`config.mk`:
```
export PLATFORM = asap7
export DESIGN_NAME = add_v_pipe
export DESIGN_NICKNAME = d
export VERILOG_FILES = /design/src/rtl/lau_pkg.sv /design/src/rtl/add_v_pipe_addcv.sv /design/src/rtl/add_v_pipe.sv
export SDC_FILE = /design/constraint.sdc
export NUM_CORES = 1
export LEC_CHECK = 0
export BUFFER_PORTS_ARGS = -buffer_cell BUFx2_ASAP7_75t_R
export CORE_MARGIN = 2
export CORE_UTILIZATION = 60
export CORNER = TC
export DETAILED_ROUTE_END_ITERATION = 12
export GPL_ROUTABILITY_DRIVEN = 0
export GPL_TIMING_DRIVEN = 0
export PLACE_DENSITY = 0.82
export SLEW_MARGIN = 5
export SYNTH_ARGS = -nofsm -noshare
export SYNTH_HDL_FRONTEND = slang
export SYNTH_SLANG_ARGS = --single-unit
```
`constraint.sdc`:
```
# times in ps, capacitances in fF
create_clock -name CLK -period 820 [get_ports CLK]
set_clock_uncertainty 15 [all_clocks]
set_input_delay 123 -clock CLK [delete_from_list [all_inputs] [get_ports CLK]]
set_output_delay 123 -clock CLK [all_outputs]
set_load 2 [all_outputs]
```
`src/rtl/lau_pkg.sv`:
```
`default_nettype none
// ============================================================================
// Package     : lau_pkg
// Description : Shared types for the arithmetic units. speed_e selects the
//               carry-network topology of the prefix adders.
// Revision    : 1.0 - initial release
// ============================================================================
package lau_pkg;

  // FAST  : log-depth parallel-prefix carry network
  // others: serial carry chain (smallest, slowest)
  typedef enum logic [1:0] {
    SLOW   = 2'd0,
    MEDIUM = 2'd1,
    FAST   = 2'd2
  } speed_e;

endpackage
`default_nettype wire

```
`src/rtl/add_v_pipe_addcv.sv`:
```
`default_nettype none
// ============================================================================
// Module      : AddCV
// Description : Combinational width-bit adder with carry-in, carry-out and
//               2's-complement overflow. The carry network is selected by
//               the speed parameter.
// Ports       : A, B  in  width  operands
//               CI    in  1      carry-in
//               S     out width  sum
//               C     out 1      carry-out of the MSB
//               V     out 1      signed overflow (carry into MSB ^ carry out)
// Revision    : 1.0 - initial release
// ============================================================================
module AddCV
  import lau_pkg::*;
#(
  parameter int     width = 2,
  parameter speed_e speed = FAST
) (
  input  logic [width-1:0] A,
  input  logic [width-1:0] B,
  input  logic             CI,
  output logic [width-1:0] S,
  output logic             C,
  output logic             V
);

  // w_carry[i] is the carry into bit i; w_carry[width] is the carry-out.
  logic [width:0] w_carry;

  // Kogge-Stone prefix. The carry-in is folded into bit 0's generate so the
  // final group-generate of bit i is directly the carry out of bit i.
  function automatic logic [width:0] ks_carries(input logic [width-1:0] a,
                                                input logic [width-1:0] b,
                                                input logic             ci);
    logic [width-1:0] g, p, gn, pn;
    g    = a & b;
    p    = a ^ b;
    g[0] = g[0] | (p[0] & ci);
    for (int d = 1; d < width; d = d * 2) begin
      gn = g;
      pn = p;
      for (int i = d; i < width; i++) begin
        gn[i] = g[i] | (p[i] & g[i-d]);
        pn[i] = p[i] & p[i-d];
      end
      g = gn;
      p = pn;
    end
    return {g, ci};
  endfunction

  function automatic logic [width:0] rc_carries(input logic [width-1:0] a,
                                                input logic [width-1:0] b,
                                                input logic             ci);
    logic [width:0] c;
    c[0] = ci;
    for (int i = 0; i < width; i++) begin
      c[i+1] = (a[i] & b[i]) | ((a[i] ^ b[i]) & c[i]);
    end
    return c;
  endfunction

  if (speed == FAST) begin : g_kogge
    assign w_carry = ks_carries(A, B, CI);
  end else begin : g_ripple
    assign w_carry = rc_carries(A, B, CI);
  end

  assign S = A ^ B ^ w_carry[width-1:0];
  assign C = w_carry[width];
  assign V = w_carry[width] ^ w_carry[width-1];

endmodule
`default_nettype wire

```
`src/rtl/add_v_pipe.sv`:
```
`default_nettype none
// ============================================================================
// Module      : add_v_pipe
// Description : Pipelined A +/- B +/- CI with carry-out, signed overflow and
//               optional saturation. The add is cut into `stages` chunks of
//               width/stages bits, one chunk per clock, carry registered
//               between chunks. Valid/ready with a single global enable.
// Ports       : CLK       in  1      clock, rising edge
//               RST       in  1      asynchronous reset, active-high
//               InValid   in  1      operands valid
//               InReady   out 1      block can accept (combinational)
//               A, B      in  width  operands
//               CI        in  1      carry-in / borrow-in
//               Sub       in  1      0: A+B+CI   1: A-B-CI
//               Sat       in  1      saturate on signed overflow
//               OutValid  out 1      result valid
//               OutReady  in  1      downstream accepts
//               S         out width  result
//               V         out 1      signed overflow of unsaturated result
//               C         out 1      carry-out (Sub=1: 1 = no borrow)
// Revision    : 1.0 - initial release
// ============================================================================
module add_v_pipe
  import lau_pkg::*;
#(
  parameter int     width  = 32,
  parameter int     stages = 4,
  parameter speed_e speed  = FAST
) (
  input  logic             CLK,
  input  logic             RST,
  input  logic             InValid,
  output logic             InReady,
  input  logic [width-1:0] A,
  input  logic [width-1:0] B,
  input  logic             CI,
  input  logic             Sub,
  input  logic             Sat,
  output logic             OutValid,
  input  logic             OutReady,
  output logic [width-1:0] S,
  output logic             V,
  output logic             C
);

  localparam int               c_cw  = width / stages;
  localparam logic [width-1:0] c_max = {1'b0, {(width-1){1'b1}}};
  localparam logic [width-1:0] c_min = {1'b1, {(width-1){1'b0}}};

  logic             w_en;
  logic [width-1:0] w_b_eff;
  logic             w_ci_eff;

  logic             r_out_vld;
  logic [width-1:0] r_s;
  logic             r_v;
  logic             r_c;

  // Whole pipeline advances together; it only stalls when a result is
  // presented and not taken.
  assign w_en     = ~r_out_vld | OutReady;
  assign InReady  = w_en;

  // Subtraction as A + ~B + ~CI, so only stage 0 needs to know about Sub.
  assign w_b_eff  = B ^ {width{Sub}};
  assign w_ci_eff = CI ^ Sub;

  for (genvar k = 0; k < stages; k++) begin : g_stage
    // Operand bits not yet consumed on entry to this stage (incl. chunk k).
    localparam int c_rw = width - k * c_cw;

    logic [c_rw-1:0]       w_a_in;
    logic [c_rw-1:0]       w_b_in;
    logic                  w_ci;
    logic                  w_vld;
    logic                  w_sat;
    logic [c_cw-1:0]       w_sum;
    logic                  w_co;
    logic [(k+1)*c_cw-1:0] w_s_acc;

    if (k == 0) begin : g_src_port
      assign w_a_in  = A;
      assign w_b_in  = w_b_eff;
      assign w_ci    = w_ci_eff;
      assign w_vld   = InValid;
      assign w_sat   = Sat;
      assign w_s_acc = w_sum;
    end else begin : g_src_prev
      assign w_a_in  = g_stage[k-1].g_mid.r_a_rest;
      assign w_b_in  = g_stage[k-1].g_mid.r_b_rest;
      assign w_ci    = g_stage[k-1].g_mid.r_c;
      assign w_vld   = g_stage[k-1].g_mid.r_vld;
      assign w_sat   = g_stage[k-1].g_mid.r_sat;
      assign w_s_acc = {w_sum, g_stage[k-1].g_mid.r_s_acc};
    end

    if (k < stages - 1) begin : g_mid
      logic [c_rw-c_cw-1:0]  r_a_rest;
      logic [c_rw-c_cw-1:0]  r_b_rest;
      logic [(k+1)*c_cw-1:0] r_s_acc;
      logic                  r_vld;
      logic                  r_c;
      logic                  r_sat;
      logic                  w_v_unused;

      AddCV #(.width(c_cw), .speed(speed)) u_add (
        .A  (w_a_in[c_cw-1:0]),
        .B  (w_b_in[c_cw-1:0]),
        .CI (w_ci),
        .S  (w_sum),
        .C  (w_co),
        .V  (w_v_unused)
      );

      // Skew (remaining operands) and deskew (finished sum chunks) flops.
      always_ff @(posedge CLK or posedge RST) begin
        if (RST) begin
          r_a_rest <= '0;
          r_b_rest <= '0;
          r_s_acc  <= '0;
          r_vld    <= 1'b0;
          r_c      <= 1'b0;
          r_sat    <= 1'b0;
        end else if (w_en) begin
          r_a_rest <= w_a_in[c_rw-1:c_cw];
          r_b_rest <= w_b_in[c_rw-1:c_cw];
          r_s_acc  <= w_s_acc;
          r_vld    <= w_vld;
          r_c      <= w_co;
          r_sat    <= w_sat;
        end
      end
    end else begin : g_last
      logic w_ov;

      AddCV #(.width(c_cw), .speed(speed)) u_add (
        .A  (w_a_in[c_cw-1:0]),
        .B  (w_b_in[c_cw-1:0]),
        .CI (w_ci),
        .S  (w_sum),
        .C  (w_co),
        .V  (w_ov)
      );

      // Saturation picks the bound from the wrapped sign: a wrapped
      // negative result means the true result overflowed upward.
      always_ff @(posedge CLK or posedge RST) begin
        if (RST) begin
          r_out_vld <= 1'b0;
          r_s       <= '0;
          r_v       <= 1'b0;
          r_c       <= 1'b0;
        end else if (w_en) begin
          r_out_vld <= w_vld;
          r_v       <= w_ov;
          r_c       <= w_co;
          if (w_sat && w_ov) begin
            r_s <= w_s_acc[width-1] ? c_max : c_min;
          end else begin
            r_s <= w_s_acc;
          end
        end
      end
    end
  end

  assign OutValid = r_out_vld;
  assign S        = r_s;
  assign V        = r_v;
  assign C        = r_c;

endmodule
`default_nettype wire
```
# Yosys cells after proc, flatten, opt, wreduce, memory -nomap -nowiden
# Cells that the tools add are included.
[totals]
input_bits = 71
wordCells = 226
ff_bits = 188
[classes]
n_bitwise = 201
mux = 2
reduce_logical = 1
[ops]
columns = ["cell", "count"]
rows = [
  ["$and 1x1->1", 112],
  ["$or 1x1->1", 73],
  ["$mux 32", 2],
  ["$xor 8x8->8", 8],
  ["$and 8x8->8", 4],
  ["$xor 32x32->32", 1],
  ["$xor 1x1->1", 2],
  ["$logic_and 1x1->1", 1],
  ["$not 1->1", 1],
]

# Logic depth before layout (Yosys ltp)
# Gate-level depths: netlist (run 1).
[depth]
depth_word = 12
ltp_mapped = 14
depth_no_buf = 13

# Modules after synthesis
# A second synthesis (run 1) with hierarchy kept.
[unflattened]
cells_unflattened = 957
area_unflattened_um2 = 150.655
[by_module_without_submodules]
columns = ["mod", "seq_area_each_um2", "instances", "cells_each", "area_each_um2"]
rows = [
  ["add_v_pipe", 71.267, 1, 777, 129.543],
  ["AddCV", 0.000, 4, 45, 5.278],
]

# Worst setup path before layout (run 1)
# OpenSTA, ideal clock, no wires.
[synth_path]
path_kind = "in2reg"
from = "input Sub"
to = "register g_stage[0].g_mid.r_s_acc[7]"
required_ps = 786.2
t_arrival_ps = 590.3
setup_slack_ps = 195.9
n_path_buf = 3
stages = 13
cell_sequence = "BUFx2 > BUFx2 > BUFx2 > XOR2x2 > FAx1 > FAx1 > FAx1 > NOR2x1 > MAJx2 > OA33x2 > OA21x2 > XOR2x2 > OA21x2"
[synth_via]
elab_chain_len = 9
word_cells_on_any_way = 23
[synth_lines]
columns = ["element", "line", "rtl"]
rows = [
  ["start: declaration", "add_v_pipe.sv:37", "input logic Sub,"],
  ["$xor 32x32->32", "add_v_pipe.sv:65", "assign w_b_eff = B ^ {width{Sub}};"],
  ["$xor 8x8->8", "add_v_pipe_addcv.sv:38, add_v_pipe_addcv.sv:70", ""],
  ["$and 1x1->1", "add_v_pipe_addcv.sv:39", "g[0] = g[0] | (p[0] & ci);"],
  ["$or 1x1->1", "add_v_pipe_addcv.sv:39", ""],
  ["$and 1x1->1", "add_v_pipe_addcv.sv:44", "gn[i] = g[i] | (p[i] & g[i-d]);"],
  ["$or 1x1->1", "add_v_pipe_addcv.sv:44", ""],
  ["$and 1x1->1", "add_v_pipe_addcv.sv:44", ""],
  ["$or 1x1->1", "add_v_pipe_addcv.sv:44", ""],
  ["$xor 8x8->8 *", "add_v_pipe_addcv.sv:70", "assign S = A ^ B ^ w_carry[width-1:0];"],
  ["end signal: assignment", "add_v_pipe.sv:127", "r_s_acc <= w_s_acc;"],
  ["end: declaration", "add_v_pipe.sv:100", "logic [(k+1)*c_cw-1:0] r_s_acc;"],
]
# Mark *: on every way between the ends. The rest lies on a longest branch, timed or not.
# A chain may end at the register's enable or synchronous reset.

# Worst setup path after layout (run 1)
# Ends and elaborated chain as after synthesis.

==> results.md, run 1 <==
- Status: complete, no violations
- Crit-path leading delay family: adder cells
- Hold Crit Endpoint: g_stage[2].g_mid.r_s_acc[0]$_DFFE_PP0P_
- Comb pwr share: 0.490
- Core Rows: 56
- Sequential share of the synthesized area: 0.506
- Hold slack: approximately 36 ps
- Die Width: between 15 and 20 um
- Wire length on M2: ~970 um
- Final setup fails: 0
- CP Max Fanout: 10
- Root Driver: BUFx4
- CTS max path bufs: 2
- Pre-Repair DR Iteration Count: 4
- Max incr delay on CP: around 74 ps
- Gr usage total: 0.0845
- PortBufs: 105
- Switching pwr: ~550 uW
- Final setup TNS: 0 ps
- Worst EP arrival: 663 ps
- Final WL: roughly 2600 um
- Clock Latency Late Sink: about 86 ps
- WHS Path Cells: 1
- Hold Path Class: reg2reg
- Most used cell, CP: BUFx2
- R2R Setup Slk: approximately 350 ps
- CTS Buf Count: 17
- Worst setup EP type: flop
- Part of the cycle the worst path needs: 0.753
- Max-slew violation count: 0
- Slew Limit Headroom: 0.662
- GRT overflow: 0
- DRC: 0
- ANT cells: 0
- M4 Wirelength: roughly 280 um
- CTS H-Tree Depth: 4
- DP Wirelength: a little under 2000 um
- Synthesis warning total: 1
- Syn avg cell area: 0.163 um^2
- Io pins: 107
- Largest net degree at the start of global routing: 53
- Number of gates resized after cts: 0
- Slowest CP cell: FAx1
- WS Path Type: in2reg
- Pleak: 105 nW
- CTS tree: done
- Hold Crit Start: g_stage[1].g_mid.r_s_acc[0]$_DFFE_PP0P_
- Clock Power Share: 0.142
- DR vias/cell: between 6 and 7
- Endpoints failing hold: 0
- VDD IR max: 3.69 mV
- Number of distinct library cells after synthesis: 35
- Vias in the first global route: 7998
- Wirelength per Cell: about 2.0 um
- Yosys reg bits: 188
- Routed wl M3: 1220 um
- Layout area overhead: 18.9%
- Int Power: 956 uW
- Nets: 1263
- Reg2reg end: S[5]$_DFFE_PP0P_
- Power Dens Cells: 9010 mW/mm^2
- Unrepaired setup endpoints after global routing: no
- Die Height: 19.3 um
- Post-CTS Setup Inserts: 0
- Post-route antenna net violation count: 0
- Starting Density: 0.612
- Share of layout cells above drive strength 1: 0.379
- Critical Path, Cell by Cell: BUFx2, BUFx2, BUFx2, BUFx2, XOR2x2, FAx1, FAx1, FAx1, NOR2x1, MAJx2, OA33x2, OA21x2, XOR2x2, OA21x2
- Post-CTS Hold Buffers: 0
- Mapped Cells: a little under 900
- Worst path required time: 866 ps
- DRT iter0 DRCs: 189
- Worst setup SP type: input pin
- Reg2reg start: g_stage[2].g_mid.r_b_rest[0]$_DFFE_PP0P_
- Measured slew at the worst slew-check pin: 108 ps
- Max_cap viols: 0
- Buffers & Inverters on Critical Path: 4
- Max Fclk: 1620 MHz
- Power share of the sequential group: 0.368
- CP Depth: 14
- Die area: 373 um^2
- Sw Ratio: 0.367
- Core Box Area: roughly 230 um^2
- Crit path time final: 617 ps
- Worst R2R Path Depth: 14
- First-pass GRT wire length: 4090 um
- Routed vias: 8642
- Clk pin slew, worst setup/hold paths: between 15 and 20 ps
- Mapped Area: 141 um^2
- Clock sinks: ~190
## per-layer routing
metal	track usage	share of wire
M3	0.166	0.48
M7	0	0
M5	0.0211	0.032
M4	0.0241	0.11
M6	0	0
M2	0.204	0.38
## cells in the mapped netlist
cell	count	area, um^2
OR3x1	1	0.0875
AO221x1	3	0.437
OA221x2	1	0.233
INVx1	70	3.06
OA211x2	5	0.583
NAND2x1	30	2.62
AO22x2	1	0.146
OR4x1	1	0.102
AND4x1	2	0.204
XNOR2x2	28	4.49
OA33x2	2	0.292
OA22x2	4	0.583
AND3x1	1	0.0875
AND2x4	1	0.146
NAND2x2	1	0.146
MAJx2	23	3.02
OAI21x1	1	0.117
AO32x1	1	0.117
DFFASRHQNx1	188	71.3
OAI22x1	3	0.437
OR2x2	37	3.24
OA21x2	30	3.06
AO21x1	69	6.04
XOR2x2	44	7.06
BUFx6f	3	0.437
AO22x1	4	0.525
AO211x2	1	0.233
NOR2x1	62	5.42
AOI21x1	70	8.16
FAx1	12	2.45
AOI22x1	31	4.52
TIEHIx1	1	0.0437
AND2x2	84	7.35
AOI211x1	5	0.875
BUFx2	46	3.35
## power by group through the flow
stage               Sequential, mW  Combinational [mW]  Clock [mW]
floorplan                    0.547               0.646           0
global placement             0.564               0.730           0
detailed placement           0.562               0.742           0
CTS                          0.555               0.744       0.216
global route                 0.564               0.778       0.224
finish                       0.556               0.740       0.215
## metrics by stage
stage | power [mW] | utilization | std cells | setup slack [ps] | cell area (um^2)
finish | 1.51 | 0.728 | 1305 | 203 | 168
detailed placement | 1.30 | 0.701 | 1273 | 123 | 161
global placement | 1.29 | 0.695 | 1270 | 22.6 | 160
global route | 1.57 | 0.728 | 1305 | 190 | 168
CTS | 1.52 | 0.728 | 1305 | 205 | 168
floorplan | 1.19 | - | 1053 | 168 | 149
## state kept, by name (all words and copies together), names as in the netlist
name	flops
C	1
OutValid	1
S	32
V	1
g_stage.g_mid.r_a_rest	48
g_stage.g_mid.r_b_rest	48
g_stage.g_mid.r_c	3
g_stage.g_mid.r_s_acc	48
g_stage.g_mid.r_sat	3
g_stage.g_mid.r_vld	3
## worst max-delay path by stage
stage | startpoint | end | slack [ps]
2_1_floorplan | RST | C$_DFFE_PP0P_ | 168
3_3_place_gp | RST | g_stage[1].g_mid.r_s_acc[8]$_DFFE_PP0P_ | 23
3_5_place_dp | Sub | g_stage[0].g_mid.r_s_acc[7]$_DFFE_PP0P_ | 123
4_1_cts | Sub | g_stage[0].g_mid.r_s_acc[7]$_DFFE_PP0P_ | 205
5_1_grt | Sub | g_stage[0].g_mid.r_s_acc[7]$_DFFE_PP0P_ | 190
6_report | Sub | g_stage[0].g_mid.r_s_acc[7]$_DFFE_PP0P_ | 203
## worst register-to-register path: stages (launching register included)
cell and delay, ps:
DFFASRHQNx1 56, INVx1 18, FAx1 26, INVx1 17
FAx1 29, INVx1 19, FAx1 35, MAJx2 35
OA221x2 25, NOR2x1 19, OR4x1 46, NAND2x2 22
AOI21x1 28, BUFx6f 33, AOI22x1 18
## layout make-up
class / instances / area (um^2)
Clock buffer: 21 / 3.99
Buffer: 49 / 3.79
Timing Repair Buffer: 108 / 8.97
Tie cell: 188 / 8.22
Sequential cell: 188 / 71.3
Multi-Input combinational cell: 558 / 62.8
Tap cell: 112 / 3.27
Inverter: 70 / 3.11
Clock inverter: 11 / 2.25
Fill cell: 1129 / 62.6
## placed cells by master (no fill, tap or decap), drive strengths merged, types with 30 or more instances in the layout
cell / instances
AND2: 85
AO21: 69
AOI21: 70
AOI22: 31
BUF: 178
DFFASRHQN: 188
INV: 76
NAND2: 31
NOR2: 62
OA21: 30
OR2: 37
TIEHI: 188
XOR2: 44
## kinds of logic (layout without fill, tap and decap cells)
group / count (synthesis) / count (layout) / share of synthesized area
AOI/OAI and AO/OA: 231 / 231 / 0.187
xor gates and xnor gates: 72 / 72 / 0.0819
other: 1 / 188 / 0.000310
and+or+nand+nor: 220 / 220 / 0.138
adders and majority gates: 35 / 35 / 0.0388
buffers and inverters: 119 / 259 / 0.0486
DFF: 188 / 188 / 0.506
(Power assumes the default switching activity.)
==> inputs of run 2 (changes only) <==
CORE_UTILIZATION = 54   (was 60)
PLACE_DENSITY = 0.78   (was 0.82)
clock period = 547 ps   (was 820 ps; I/O delays follow)
==> run 2 against run 1 <==
Design area increased by 1.5%; flip-flop and latch count unchanged; global-route usage decreased by 0.62 points; sequential power increased by 50%; largest cell class unchanged; die area increased by 8.8%; final cell count increased by 2.5%; setup slack got worse by 180 ps; via count increased by 1.4%; sequential share of layout area decreased by 0.64 points; highest routed layer unchanged; critical endpoint unchanged; routed wire length increased by 2.6%.
==> results.md, run 2 (same netlist as run 1, synthesis figures left out) <==
- Status: complete, no violations
- Post-route antenna net violation count: 0 (unchanged)
- Pre-Repair DR Iteration Count: 4 (unchanged)
- Measured slew at the worst slew-check pin: 108 ps (-0.235 ps)
- Reg2reg start: g_stage[2].g_mid.r_b_rest[0]$_DFFE_PP0P_
- Core Box Area: 256 um^2 (+11%)
- VDD IR max: 7.20 mV (+95%)
- Worst R2R Path Depth: 14 (unchanged)
- Worst setup SP type: input pin
- Clock sinks: 188 (unchanged)
- Worst EP arrival: 574 ps (-89 ps)
- Max incr delay on CP: 67 ps (-7 ps)
- Fin cells: 1338 (+2.5%)
- Slew Limit Headroom: 0.663 (+0.000735)
- Critical Path, Cell by Cell: BUFx2, BUFx2, BUFx6f, BUFx4f, XOR2x2, FAx1, FAx1, FAx1, NOR2x1, MAJx2, OA33x2, OA21x2, XOR2x2, OA21x2
- Max_cap viols: 0 (unchanged)
- DP Wirelength: 2020 um (+1.7%)
- Pleak: 107 nW (+2.1%)
- Routed vias: 8767 (+1.4%)
- Io pins: 107 (unchanged)
- Largest net degree at the start of global routing: 64 (+21%)
- DRC: 0 (unchanged)
- Endpoints failing hold: 0 (unchanged)
- Clk pin slew, worst setup/hold paths: 19 ps (about the same)
- CP startpoint: Sub
- Clock Latency Late Sink: 87 ps (about the same)
- Nets: 1290 (+2.1%)
- ANT cells: 0 (unchanged)
- Slowest CP cell: FAx1
- Unrepaired setup endpoints after global routing: no
- WS Path Type: in2reg
- Wirelength per Cell: 1.96 um (about the same)
- Setup crit end: g_stage[0].g_mid.r_s_acc[7]$_DFFE_PP0P_
- Final setup TNS: 0 ps (unchanged)
- CTS max path bufs: 2 (unchanged)
- CTS tree: done
- Crit path time final: around 530 ps
- Most used cell, CP: FAx1
- Layout area overhead: 20.8%
- Vias in the first global route: 8063 (+0.81%)
- Gr usage total: 0.0783 (-0.00620)
- DR vias/cell: 6.55 (-1.1%)
- M4 Wirelength: 276 um (-1.4%)
- Final WL: 2620 um (+2.6%)
- Worst setup EP type: flop
- Core Rows: 59 (+5.4%)
- Die Width: 20.2 um (+4.3%)
- Max-slew violation count: 0 (unchanged)
- Power Dens Cells: 13300 mW/mm^2 (+48%)
- Hold slack: 7.12 ps (-29.3 ps)
- Most frequent cells in the layout: DFFASRHQNx1, TIEHIx1, BUFx2
- First-pass GRT wire length: 4180 um (+2.2%)
- Number of gates resized after cts: 0 (unchanged)
- Routed wl M3: 1270 um (+3.8%)
- PortBufs: 105 (unchanged)
- GRT overflow: 0 (unchanged)
- Top flop regs: g_stage.g_mid.r_a_rest x48, g_stage.g_mid.r_b_rest x48, g_stage.g_mid.r_s_acc x48
- CTS Buf Count: 17 (unchanged)
- R2R Setup Slk: 78 ps (-276 ps)
- Die Height: 20.2 um (+4.3%)
- Wire length on M2: 992 um (+2.2%)
- Reg2reg end: S[8]$_DFFE_PP0P_
- Die area: 406 um^2 (+8.8%)
- Final setup fails: 0 (unchanged)
- CP Max Fanout: 10 (unchanged)
- Hold Path Class: in2async
- Max Fclk: 1900 MHz
- CTS H-Tree Depth: 4 (unchanged)
- Root Driver: BUFx4
- Share of layout cells above drive strength 1: 0.393 (+0.0137)
- Part of the cycle the worst path needs: 0.963
- Starting Density: 0.550 (-0.0623)
- Placed Cells: 1279 (+0.47%)
- DRT iter0 DRCs: 285 (+51%)
- Worst path required time: 594 ps (-272 ps)
==> run 2: cell types whose count changed in the layout (fill, tap and decap cells not counted), sizes merged <==
cell	delta
BUF	+26
CKINVDC	+1
==> run 2: cell type report <==
cell class,instances,area [um^2]
tap,118,3.44
fill,1328,86.2
timing repair buffer,135,10.9
buffer,49,3.91
inverter,70,3.12
multi-input combinational,558,62.8
clock inverter,12,2.67
sequential,188,71.3
clock buffer,20,3.85
tie,188,8.22
==> run 2: how the worst min path moves through the flow <==
stage | to | startpoint | depth (start not counted) | slack, ps
finish | S[23]$_DFFE_PP0P_ | RST | 3 | 7
global route | S[23]$_DFFE_PP0P_ | RST | 3 | 5
CTS | g_stage[0].g_mid.r_sat$_DFFE_PP0P_ | Sat | 2 | 0.2
detailed placement | OutValid$_DFFE_PP0P_ | g_stage[2].g_mid.r_vld$_DFFE_PP0P_ | 1 | 40
global placement | g_stage[2].g_mid.r_vld$_DFFE_PP0P_ | g_stage[1].g_mid.r_vld$_DFFE_PP0P_ | 1 | 41
floorplan | OutValid$_DFFE_PP0P_ | g_stage[2].g_mid.r_vld$_DFFE_PP0P_ | 1 | 38
==> run 2: worst max-delay path: cells and delay by family <==
family / cells / cell delay [ps]
buffers and inverters: 4 / 119
adders and majority gates: 4 / 188
xor gates and xnor gates: 2 / 66
AOI/OAI and AO/OA: 3 / 82
and+or+nand+nor: 1 / 31
==> run 2: what timing repair did <==
item / in CTS / in global routing
setup buffers: 0 / 0
hold endpoints to repair: 53 / 6
hold buffers: 21 / 6
==> run 2: stage by stage <==
step	setup WS [ps]	total power [mW]	instance area [um^2]	utilization
3_3_place_gp	-62.0	1.94	160	0.626
2_1_floorplan	3.25	1.79	149	-
5_1_grt	5.11	2.36	170	0.664
6_report	20.0	2.27	170	0.664
4_1_cts	18.4	2.28	170	0.662
3_5_place_dp	-63.5	1.96	162	0.631
==> run 2: per-layer routing <==
layer,up-vias,track usage,share of wire
M5,0,0.0207,0.032
M7,-,0,0
M6,0,0,0
M1,3292,-,-
M2,4921,0.186,0.38
M4,71,0.0287,0.11
M3,483,0.150,0.48
==> run 2: power by group <==
group / leakage (nW) / internal (mW) / switching, mW / total (mW)
Clock: 7.55 / 0.161 / 0.167 / 0.328
Sequential: 34.1 / 0.674 / 0.158 / 0.832
Combinational: 65.4 / 0.600 / 0.512 / 1.11
==> inputs of run 3 (changes only) <==
MAX_ROUTING_LAYER = M5   (was not set)
==> run 3 against run 2 <==
Fmax decreased by 0.52%; critical path type unchanged; register-to-register slack got worse by 4 ps; via count up 0.30%; routed wire length down 0.11%; global-route usage is 2.4 points higher; non-clock buffer count is the same; final cell count unchanged; sequential power is essentially flat; clock power about the same; first-iteration DRC count shrank 4.9%; clock-buffer cell count unchanged.
==> results.md, run 3 (same netlist as run 1, synthesis figures left out) <==
- FF/Latch Area: 71.3 um^2 (unchanged)
- Top flop regs: g_stage.g_mid.r_a_rest x48, g_stage.g_mid.r_b_rest x48, g_stage.g_mid.r_s_acc x48
- CTS tree: done
- Worst setup EP type: flop
- Max-slew violation count: 0 (unchanged)
- CTS Buf Count: 17 (unchanged)
- DR vias/cell: 6.57 (+0.30%)
- WS Path Type: in2reg
- VDD IR max: 7.19 mV (about the same)
- Worst path required time: 594 ps (about the same)
- Io pins: 107 (unchanged)
- Gr usage total: 0.102 (+0.0238)
- Worst setup SP type: input pin
- Pre-Repair DR Iteration Count: 3 (-1)
- Slew Limit Headroom: 0.660 (-0.00233)
- Hold slack: 6.48 ps (-0.638 ps)
- Die area: 406 um^2 (unchanged)
- Number of gates resized after cts: 0 (unchanged)
- Core Rows: 59 (unchanged)
- Wirelength per Cell: 1.96 um (-0.11%)
- Setup WS post-layout: 17.3 ps (-2.74 ps)
- Max_cap viols: 0 (unchanged)
- Measured slew at the worst slew-check pin: 109 ps (+0.746 ps)
- Status: complete, no violations
- GRT overflow: 0 (unchanged)
- DP Wirelength: 2020 um (unchanged)
- Post-CTS Setup Inserts: 0 (unchanged)
- Share of layout cells above drive strength 1: 0.393 (unchanged)
- Placed Cells: 1279 (unchanged)
- Power Dens Cells: 13400 mW/mm^2 (about the same)
- Clock Latency Late Sink: 87 ps (about the same)
- DRC: 0 (unchanged)
- Clk pin slew, worst setup/hold paths: 20 ps (about the same)
- Routed wl M3: 1250 um (-1.2%)
- PortBufs: 105 (unchanged)
- Layout area overhead: 20.8% (unchanged)
- Dpl ws: -63.6 ps (-0.122 ps)
- Die Height: 20.2 um (unchanged)
- CTS max path bufs: 2 (unchanged)
- Worst EP arrival: 576 ps (+2 ps)
- Post-route antenna net violation count: 0 (unchanged)
- Core Box Area: 256 um^2 (unchanged)
- Largest net degree at the start of global routing: 64 (unchanged)
- Area of the multi-input gates: 62.8 um^2 (unchanged)
- CP Max Fanout: 10 (unchanged)
- Starting Density: 0.550 (unchanged)
- Final setup fails: 0 (unchanged)
- Fin util: 0.664 (unchanged)
- Pleak: 107 nW (unchanged)
- Hold Path Class: in2async
- Max Fclk: 1890 MHz (-0.52%)
- M4 Wirelength: 272 um (-1.4%)
- Endpoints failing hold: 0 (unchanged)
- Die Width: 20.2 um (unchanged)
- Fill count: 1328 (unchanged)
- CTS H-Tree Depth: 4 (unchanged)
- First-pass GRT wire length: 4170 um (-0.41%)
- Vias in the first global route: 8122 (+0.73%)
- Most frequent cells in the layout: DFFASRHQNx1, TIEHIx1, BUFx2
- Crit path time final: 530 ps (+2.74 ps)
- Final WL: 2620 um (-0.11%)
- Part of the cycle the worst path needs: 0.968 (+0.00501)
- Root Driver: BUFx4
- Routed vias: 8793 (+0.30%)
- Clock sinks: 188 (unchanged)
- DRT iter0 DRCs: 271 (-4.9%)
- ANT cells: 0 (unchanged)
- Fin cells: 1338 (unchanged)
- Wire length on M2: 995 um (+0.30%)
- Unrepaired setup endpoints after global routing: no
- Nets: 1290 (unchanged)
run 3: cell counts in the layout (fill, tap and decap cells not counted):
No cell type changed its count.
run 3: stage by stage:
step | setup TNS [ps] | cell area (um^2) | power, mW
4_1_cts | 0 | 170 | 2.28
2_1_floorplan | 0 | 149 | 1.79
3_3_place_gp | -64.5 | 160 | 1.94
5_1_grt | 0 | 170 | 2.36
3_5_place_dp | -67.7 | 162 | 1.96
6_report | 0 | 170 | 2.27
run 3: final timing paths:
check	slack, ps	from	endpoint	cells after the start
max	17	Sub	g_stage[0].g_mid.r_s_acc[7]$_DFFE_PP0P_	14
min	6	RST	S[23]$_DFFE_PP0P_	3
max reg2reg	74	g_stage[2].g_mid.r_b_rest[0]$_DFFE_PP0P_	S[14]$_DFFE_PP0P_	14
min reg2reg	37	g_stage[0].g_mid.r_s_acc[0]$_DFFE_PP0P_	g_stage[1].g_mid.r_s_acc[0]$_DFFE_PP0P_	1
max in group asynchronous	358	RST	g_stage[0].g_mid.r_b_rest[2]$_DFFE_PP0P_	5
min in group CLK	16	A[15]	g_stage[0].g_mid.r_a_rest[7]$_DFFE_PP0P_	3
run 3: critical path, stage by stage:
cell,delay (ps)
BUFx2,22
BUFx2,36
BUFx6f,31
BUFx4f,30
XOR2x2,34
FAx1,36
FAx1,52
FAx1,67
NOR2x1,31
MAJx2,35
OA33x2,36
OA21x2,26
XOR2x2,32
OA21x2,20
run 3: timing repair:
| action | CTS | global route |
|---|---|---|
| setup endpoints to repair | 0 | 0 |
| hold endpoints to repair | 53 | 6 |
| hold buffers | 21 | 6 |
run 3: power by group:
| group | switching [mW] | internal, mW | total [mW] | leakage (nW) |
|---|---|---|---|---|
| clock | 0.168 | 0.161 | 0.329 | 7.55 |
| sequential | 0.158 | 0.674 | 0.832 | 34.1 |
| combinational | 0.513 | 0.600 | 1.11 | 65.4 |
| total | 0.839 | 1.43 | 2.27 | 107 |
run 3: area by class of cell:
type | instances | area share
Inverter | 70 | 0.0183
Timing Repair Buffer | 135 | 0.0643
Clock inverter | 12 | 0.0157
Multi-Input combinational cell | 558 | 0.369
Sequential cell | 188 | 0.419
Tie cell | 188 | 0.0483
Tap cell | 118 | 0.0202
Clock buffer | 20 | 0.0226
Buffer | 49 | 0.0230
run 3: layer usage:
metal / GRT usage / vias up / share of wire
M7: - / - / 0
M6: - / 0 / 0
M5: 0.0229 / 0 / 0.037
M4: 0.0300 / 76 / 0.10
M3: 0.149 / 487 / 0.48
M2: 0.184 / 4938 / 0.38
M1: - / 3292 / -
